## config.mk

```make
export PLATFORM = ihp-sg13g2
export DESIGN_NAME = kiwi_topdown_pmu_flat
export DESIGN_NICKNAME = d
export VERILOG_FILES = /design/src/rtl/kiwi_pmu_pkg.sv /design/src/rtl/kiwi_topdown_pmu_if.sv /design/src/rtl/kiwi_pmu_sat_cnt.sv /design/src/rtl/kiwi_topdown_pmu.sv /design/src/flat_wrapper.sv
export SDC_FILE = /design/constraint.sdc
export NUM_CORES = 2
export LEC_CHECK = 0
export ABC_AREA = 1
export BUFFER_PORTS_ARGS = -buffer_cell sg13g2_buf_1
export CORE_MARGIN = 22
export CORE_UTILIZATION = 50
export CTS_CLUSTER_DIAMETER = 200
export DETAILED_ROUTE_END_ITERATION = 6
export GPL_ROUTABILITY_DRIVEN = 0
export HOLD_SLACK_MARGIN = 0.02
export PLACE_DENSITY = 0.69
export SLEW_MARGIN = 20
export SYNTH_ARGS = -nofsm -noshare
export SYNTH_HDL_FRONTEND = slang
export SYNTH_SLANG_ARGS = --single-unit
```

## constraint.sdc

```tcl
create_clock -name clk -period 5.75 [get_ports clk]
set_input_delay 1.4375 -clock clk [delete_from_list [all_inputs] [get_ports clk]]
set_output_delay 1.4375 -clock clk [all_outputs]
set_load 0.03 [all_outputs]
```

## src/rtl/kiwi_pmu_pkg.sv

```systemverilog
// Kiwi top-down PMU shared types.
// FSM states, read selects and width helper.
package kiwi_pmu_pkg;

  typedef enum logic [1:0] {
    ST_IDLE   = 2'd0,
    ST_RUN    = 2'd1,
    ST_HALTED = 2'd2
  } pmu_state_e;

  typedef enum logic [2:0] {
    SEL_TOTAL     = 3'd0,
    SEL_INST      = 3'd1,
    SEL_RETIRE    = 3'd2,
    SEL_BUBBLE    = 3'd3,
    SEL_BACKEND   = 3'd4,
    SEL_FRONTEND  = 3'd5,
    SEL_BAD_SPEC  = 3'd6,
    SEL_FLUSH_REC = 3'd7
  } rd_sel_e;

  localparam int NUM_CNT = 7;

  // Bits needed to hold values 0..n.
  function automatic int cnt_w_for(int n);
    return $clog2(n + 1);
  endfunction

endpackage

```

## src/rtl/kiwi_topdown_pmu_if.sv

```systemverilog
// Kiwi top-down PMU read port.
// Request/select in, pipelined data out.
interface kiwi_topdown_pmu_if #(
  parameter int CNT_W = 64
);
  logic             rd_req_i;
  logic [2:0]       rd_sel_i;
  logic             rd_vld_o;
  logic [CNT_W-1:0] rd_data_o;

  modport master (
    output rd_req_i,
    output rd_sel_i,
    input  rd_vld_o,
    input  rd_data_o
  );

  modport slave (
    input  rd_req_i,
    input  rd_sel_i,
    output rd_vld_o,
    output rd_data_o
  );
endinterface

```

## src/rtl/kiwi_pmu_sat_cnt.sv

```systemverilog
// Kiwi PMU saturating accumulator.
// Adds inc_i when enabled, sticks at all-ones.
module kiwi_pmu_sat_cnt #(
  parameter int CNT_W = 64,
  parameter int INC_W = 2
) (
  input  logic             clk,
  input  logic             rst_n,
  input  logic             clr_i,
  input  logic             en_i,
  input  logic [INC_W-1:0] inc_i,
  output logic [CNT_W-1:0] cnt_o,
  output logic             sat_o
);

  localparam logic [CNT_W-1:0] MAX = '1;

  logic [CNT_W-1:0] cnt_q;
  logic [CNT_W:0]   sum;

  assign sum = {1'b0, cnt_q}
             + {{(CNT_W+1-INC_W){1'b0}}, inc_i};

  // Accumulate with clamp; clear wins over enable.
  always_ff @(posedge clk or negedge rst_n) begin
    if (!rst_n) begin
      cnt_q <= '0;
    end else if (clr_i) begin
      cnt_q <= '0;
    end else if (en_i) begin
      cnt_q <= sum[CNT_W] ? MAX : sum[CNT_W-1:0];
    end
  end

  assign cnt_o = cnt_q;
  assign sat_o = (cnt_q == MAX);

endmodule

```

## src/rtl/kiwi_topdown_pmu.sv

```systemverilog
// Kiwi top-down PMU: slot accounting counters,
// halt detection and a 2-cycle read pipeline.
module kiwi_topdown_pmu
  import kiwi_pmu_pkg::*;
#(
  parameter int          DECODE_W      = 2,
  parameter int          RETIRE_W      = 2,
  parameter int          CNT_W         = 64,
  parameter int          FLUSH_PENALTY = 2,
  parameter logic [31:0] HALT_INST     = 32'h0000_006b
) (
  input  logic                  clk,
  input  logic                  rst_n,
  input  logic                  en_i,
  input  logic                  clr_i,
  input  logic [DECODE_W-1:0]   dec_vld_i,
  input  logic [DECODE_W*32-1:0] dec_inst_i,
  input  logic                  backend_stall_i,
  input  logic                  flush_i,
  input  logic [RETIRE_W-1:0]   retire_vld_i,
  kiwi_topdown_pmu_if.slave     rd,
  output logic                  halted_o,
  output logic                  ovf_o
);

  localparam int DW   = cnt_w_for(DECODE_W);
  localparam int RW   = cnt_w_for(RETIRE_W);
  localparam int MULT = DECODE_W * FLUSH_PENALTY;
  localparam int MW   = cnt_w_for(MULT);

  localparam logic [DW-1:0] TOT_INC = DW'(DECODE_W);

  pmu_state_e state_q;
  logic       halted_q;
  logic       ovf_q;
  logic       cnt_en;

  logic [DW-1:0] dec_pop;
  logic [DW-1:0] bub_inc;
  logic [DW-1:0] be_inc;
  logic [DW-1:0] fe_inc;
  logic [RW-1:0] ret_pop;
  logic          halt_hit;

  logic [CNT_W-1:0] c_total;
  logic [CNT_W-1:0] c_inst;
  logic [CNT_W-1:0] c_ret;
  logic [CNT_W-1:0] c_bub;
  logic [CNT_W-1:0] c_be;
  logic [CNT_W-1:0] c_fe_raw;
  logic [CNT_W-1:0] c_flush;
  logic [NUM_CNT-1:0] sat;

  logic [CNT_W+MW-1:0] rec_prod;
  logic [CNT_W-1:0]    flush_rec;
  logic [CNT_W-1:0]    frontend;
  logic [CNT_W-1:0]    bad_spec;
  logic [CNT_W-1:0]    sel_val;

  logic             s1_vld;
  logic [CNT_W-1:0] s1_data;
  logic             vld_q;
  logic [CNT_W-1:0] data_q;

  assign cnt_en = (state_q == ST_RUN);

  // Slot popcounts and halt-instruction match.
  always_comb begin
    dec_pop  = '0;
    ret_pop  = '0;
    halt_hit = 1'b0;
    for (int k = 0; k < DECODE_W; k++) begin
      if (dec_vld_i[k]) begin
        dec_pop = dec_pop + DW'(1);
        if (dec_inst_i[32*k +: 32] == HALT_INST)
          halt_hit = 1'b1;
      end
    end
    for (int k = 0; k < RETIRE_W; k++) begin
      if (retire_vld_i[k])
        ret_pop = ret_pop + RW'(1);
    end
  end

  assign bub_inc = TOT_INC - dec_pop;
  assign be_inc  = backend_stall_i ? dec_pop : '0;
  assign fe_inc  = backend_stall_i ? '0 : dec_pop;

  kiwi_pmu_sat_cnt #(.CNT_W(CNT_W), .INC_W(DW)) u_total (
    .clk(clk), .rst_n(rst_n), .clr_i(clr_i),
    .en_i(cnt_en), .inc_i(TOT_INC),
    .cnt_o(c_total), .sat_o(sat[0])
  );

  kiwi_pmu_sat_cnt #(.CNT_W(CNT_W), .INC_W(DW)) u_inst (
    .clk(clk), .rst_n(rst_n), .clr_i(clr_i),
    .en_i(cnt_en), .inc_i(dec_pop),
    .cnt_o(c_inst), .sat_o(sat[1])
  );

  kiwi_pmu_sat_cnt #(.CNT_W(CNT_W), .INC_W(RW)) u_ret (
    .clk(clk), .rst_n(rst_n), .clr_i(clr_i),
    .en_i(cnt_en), .inc_i(ret_pop),
    .cnt_o(c_ret), .sat_o(sat[2])
  );

  kiwi_pmu_sat_cnt #(.CNT_W(CNT_W), .INC_W(DW)) u_bub (
    .clk(clk), .rst_n(rst_n), .clr_i(clr_i),
    .en_i(cnt_en), .inc_i(bub_inc),
    .cnt_o(c_bub), .sat_o(sat[3])
  );

  kiwi_pmu_sat_cnt #(.CNT_W(CNT_W), .INC_W(DW)) u_be (
    .clk(clk), .rst_n(rst_n), .clr_i(clr_i),
    .en_i(cnt_en), .inc_i(be_inc),
    .cnt_o(c_be), .sat_o(sat[4])
  );

  kiwi_pmu_sat_cnt #(.CNT_W(CNT_W), .INC_W(DW)) u_fe (
    .clk(clk), .rst_n(rst_n), .clr_i(clr_i),
    .en_i(cnt_en), .inc_i(fe_inc),
    .cnt_o(c_fe_raw), .sat_o(sat[5])
  );

  kiwi_pmu_sat_cnt #(.CNT_W(CNT_W), .INC_W(1)) u_flush (
    .clk(clk), .rst_n(rst_n), .clr_i(clr_i),
    .en_i(cnt_en), .inc_i(flush_i),
    .cnt_o(c_flush), .sat_o(sat[6])
  );

  // Widened product so any overflow can be clamped.
  assign rec_prod  = {{MW{1'b0}}, c_flush}
                   * (CNT_W+MW)'(MULT);
  assign flush_rec = |rec_prod[CNT_W+MW-1:CNT_W]
                   ? '1 : rec_prod[CNT_W-1:0];

  assign frontend = (c_fe_raw > flush_rec)
                  ? c_fe_raw - flush_rec : '0;
  assign bad_spec = (c_inst > c_ret)
                  ? c_inst - c_ret : '0;

  // Read select mux over raw and derived counts.
  always_comb begin
    sel_val = '0;
    unique case (rd_sel_e'(rd.rd_sel_i))
      SEL_TOTAL:     sel_val = c_total;
      SEL_INST:      sel_val = c_inst;
      SEL_RETIRE:    sel_val = c_ret;
      SEL_BUBBLE:    sel_val = c_bub;
      SEL_BACKEND:   sel_val = c_be;
      SEL_FRONTEND:  sel_val = frontend;
      SEL_BAD_SPEC:  sel_val = bad_spec;
      SEL_FLUSH_REC: sel_val = flush_rec;
      default:       sel_val = '0;
    endcase
  end

  // Two-stage read pipe; not touched by clr_i.
  always_ff @(posedge clk or negedge rst_n) begin
    if (!rst_n) begin
      s1_vld  <= 1'b0;
      s1_data <= '0;
      vld_q   <= 1'b0;
      data_q  <= '0;
    end else begin
      s1_vld  <= rd.rd_req_i;
      s1_data <= rd.rd_req_i ? sel_val : '0;
      vld_q   <= s1_vld;
      data_q  <= s1_vld ? s1_data : '0;
    end
  end

  // Sticky overflow, raised once any counter sits at max.
  always_ff @(posedge clk or negedge rst_n) begin
    if (!rst_n) begin
      ovf_q <= 1'b0;
    end else if (clr_i) begin
      ovf_q <= 1'b0;
    end else begin
      ovf_q <= ovf_q | (|sat);
    end
  end

  // Run-state FSM with registered halted flag.
  always_ff @(posedge clk or negedge rst_n) begin
    if (!rst_n) begin
      state_q  <= ST_IDLE;
      halted_q <= 1'b0;
    end else if (clr_i) begin
      state_q  <= ST_IDLE;
      halted_q <= 1'b0;
    end else begin
      unique case (state_q)
        ST_IDLE: begin
          if (en_i)
            state_q <= ST_RUN;
        end
        ST_RUN: begin
          if (halt_hit) begin
            state_q  <= ST_HALTED;
            halted_q <= 1'b1;
          end else if (!en_i) begin
            state_q <= ST_IDLE;
          end
        end
        ST_HALTED: begin
          state_q <= ST_HALTED;
        end
        default: begin
          state_q  <= ST_IDLE;
          halted_q <= 1'b0;
        end
      endcase
    end
  end

  assign halted_o     = halted_q;
  assign ovf_o        = ovf_q;
  assign rd.rd_vld_o  = vld_q;
  assign rd.rd_data_o = data_q;

endmodule

```

## src/flat_wrapper.sv

```systemverilog
// flat-port wrapper written by rule: the top's interface ports become plain ports
module kiwi_topdown_pmu_flat import kiwi_pmu_pkg::*;
#(
  parameter int          DECODE_W      = 2,
  parameter int          RETIRE_W      = 2,
  parameter int          CNT_W         = 64,
  parameter int          FLUSH_PENALTY = 2,
  parameter logic [31:0] HALT_INST     = 32'h0000_006b
)
  (clk, rst_n, en_i, clr_i, dec_vld_i, dec_inst_i, backend_stall_i, flush_i, retire_vld_i, halted_o, ovf_o, rd_rd_req_i, rd_rd_sel_i, rd_rd_vld_o, rd_rd_data_o);
  kiwi_topdown_pmu_if #(.CNT_W(CNT_W)) rd_i ();
  input  logic clk;
  input  logic rst_n;
  input  logic en_i;
  input  logic clr_i;
  input  logic [DECODE_W-1:0] dec_vld_i;
  input  logic [DECODE_W*32-1:0] dec_inst_i;
  input  logic backend_stall_i;
  input  logic flush_i;
  input  logic [RETIRE_W-1:0] retire_vld_i;
  output logic halted_o;
  output logic ovf_o;
  input wire logic [$bits(rd_i.rd_req_i)-1:0] rd_rd_req_i;
  input wire logic [$bits(rd_i.rd_sel_i)-1:0] rd_rd_sel_i;
  output wire logic [$bits(rd_i.rd_vld_o)-1:0] rd_rd_vld_o;
  output wire logic [$bits(rd_i.rd_data_o)-1:0] rd_rd_data_o;
  assign rd_i.rd_req_i = rd_rd_req_i;
  assign rd_i.rd_sel_i = rd_rd_sel_i;
  assign rd_rd_vld_o = rd_i.rd_vld_o;
  assign rd_rd_data_o = rd_i.rd_data_o;
  kiwi_topdown_pmu #(.DECODE_W(DECODE_W), .RETIRE_W(RETIRE_W), .CNT_W(CNT_W), .FLUSH_PENALTY(FLUSH_PENALTY), .HALT_INST(HALT_INST)) u_core (.clk(clk), .rst_n(rst_n), .en_i(en_i), .clr_i(clr_i), .dec_vld_i(dec_vld_i), .dec_inst_i(dec_inst_i), .backend_stall_i(backend_stall_i), .flush_i(flush_i), .retire_vld_i(retire_vld_i), .rd(rd_i), .halted_o(halted_o), .ovf_o(ovf_o));
endmodule
```

==> metrics.yaml <==
placed_cell_area_um2: 78150
pre_cts_ws_ns: -0.08889
max_freq_ghz: 0.1815
first_pass_iters: 5
viasPerCell: 6.982
synth_flop_cell: "dfrbpq_1"
final_cell_count_no_fill: 6650
totalWireLength_um: 234100
ctsHoldBuffers: 0
finalCritPeriodShare: 0.9582
yosys_warnings: 1
grt_pass1_wl_um: 332700
dp_hpwl_um: 195900
antenna_found_initial: 4
die_x_um: 440.1
ctsLongestPathBuffers: 3
grt.total_usage: 0.1508
cpMostUsedCell: "nand4_1"
end_kind: "register"
cellPowerDensity_nw_per_um2: 119.8
max_cap_viol_count: 0
maxSlewViolCount: 0
grt_pass1_vias: 43380
synth_seq_cells: 582
ant_nets: 0
critPathSlowestCell: "nor4_1"
start_util: 0.5045
seq_area_frac_synth: 0.3635
synth_cells: 6562
setup_viol: 0
tapCellCount: 0
maxSlewHeadroom: 0.7060
hp-class: "reg2reg"
crit_type: "in2reg"
io_buffers: 144
num_vias: 46430
p_total_mw: 9.894
wl_per_cell_um: 35.20
htree_num_levels: 4
drv_fanout: 1
grt_max_degree: 17
final_util: 0.5313
rows: 104
place_inst: 6548
numCtsBuffers: 90
nNetsFinal: 6719
setup_ws_ns: 0.2405
areaGrowthSynthToFinish_pct: 5.323
cts_sinks: 582
final_area_um2: 82610
violations: "fanout limit"
die_y_um: 440.1
syn-num-nets: 6640
critPathTopFamily: "simple AND/OR/NAND/NOR gates"
leakagePower_nw: 4866
layout_commonest_cell: "inv_1"
max-vdd-ir-drop_v: 0.01245
cts_root_buf: "buf_16"
path_buf_inv: 2
skew_ns: 0.01726
regArea_um2: 28510
crit_path_start_kind: "primary input"
drt_iter0_drc: 3999
path_max_fanout: 7
syn-cell-area_um2: 78440
path_clk_slew_ns: 0.03
final_cell_mix: "952 x inv_1, 918 x nand2_1, 875 x o21ai_1"
r2r_slack_ns: 0.58
synth_cell_types: 38
fin_crit_ns: 5.510
cp_data_required_time_ns: 5.96
slowest_delay_ns: 0.24
drive_gt1_frac: 0.03114
clock_latency_ns: 0.35
finalHoldViolations: 0
tightest_slew_ns: 0.7372
drc: 0
grt_overflow: 0
critPathArrivalTime_ns: 5.72
core-area_um2: 155500
multi_input_area_um2: 40200
tritoncts: "built"
status: "finished with violations"
die_area_um2: 193700
fillers: 9227
avgSynthCellArea_um2: 11.95
rsz0062_at_grt: "yes"
io_pins: 145
==> final cells by class <==
type,instances,share of cell area
inverters,970,0.06440
clock buffers,97,0.05326
clock inverters,1,0.00008785
flip-flops and latches,582,0.3451
diodes,3,0.0001977
repair buffers,566,0.05030
multi-input cells,4431,0.4866
==> tightest hold or removal path: cells and delay by family (launching register included) <==
kind / cells / cell delay, ns
buffers and inverters: 1 / 0.02
and+or+nand+nor: 1 / 0.04
DFF: 1 / 0.16
==> report_power, final <==
| group | internal, mW | total, mW | switching (mW) |
|---|---|---|---|
| Clock | 2.45 | 3.78 | 1.33 |
| Sequential | 5.53 | 5.57 | 0.0368 |
| Combinational | 0.142 | 0.543 | 0.400 |
==> cell families after synthesis <==
group | synth area share
flip-flops | 0.3635
XOR/XNOR | 0.05108
AND/OR/NAND/NOR | 0.2697
buffers and inverters | 0.1243
AO/OA/AOI/OAI | 0.1914
==> flip-flops by register name, summed over array words and instances, names as in the netlist <==
register	count
u_core.rd.rd_vld_o	1
u_core.ovf_o	1
u_core.halted_o	1
u_core.u_inst.cnt_o	64
u_core.state_q	2
u_core.s1_vld	1
u_core.u_bub.cnt_o	64
u_core.u_total.cnt_o	64
u_core.rd.rd_data_o	64
u_core.u_ret.cnt_o	64
u_core.u_flush.cnt_o	64
u_core.u_be.cnt_o	64
u_core.u_fe.cnt_o	64
u_core.s1_data	64
==> path summary, 6_finish.rpt <==
check	startpoint	to	cells after the start
max	dec_vld_i[0]	u_core.u_fe.cnt_o[61]	31
min	u_core.s1_data[38]	u_core.rd.rd_data_o[38]	2
max reg2reg	u_core.u_ret.cnt_o[3]	u_core.s1_data[41]	40
min reg2reg	u_core.s1_data[38]	u_core.rd.rd_data_o[38]	2
max in group asynchronous	rst_n	u_core.rd.rd_data_o[60]	7
min in group asynchronous	rst_n	u_core.u_total.cnt_o[12]	1
==> metal layers <==
layer / share of wire / global-route usage / wire length (um)
Metal2: 0.41 / 0.3154 / 95190
Metal3: 0.47 / 0.2609 / 111000
Metal4: 0.10 / 0.02812 / 24550
Metal5: 0.014 / 0.005177 / 3360
==> per-stage QoR <==
step                hold WS (ns)  setup TNS, ns
finish                    0.2513              0
floorplan                 0.1911              0
detailed placement        0.2450       -0.08889
global route              0.2540       -0.03118
global placement          0.2441              0
CTS                       0.2226              0
==> Yosys cell counts (all sizes together) (34+ instances only) <==
cell type,count,area share
a21o,34,0.0055
a21oi,522,0.061
a22oi,134,0.019
and2,37,0.0043
buf,579,0.056
dfrbpq,582,0.36
inv,970,0.068
nand2,938,0.088
nand2b,58,0.0067
nand3,249,0.029
nand4,130,0.018
nor2,695,0.066
nor2b,49,0.0057
nor3,253,0.030
nor4,110,0.016
o21ai,875,0.10
xnor2,258,0.048
==> repair_timing <==
| action | in CTS | in global routing |
|---|---|---|
| setup buffers | 0 | 1 |
| endpoints found under the hold margin | 0 | 0 |
| gates resized for setup | 0 | 3 |
| setup endpoints to repair | 0 | 3 |
Power figures use the tool's default switching activity.
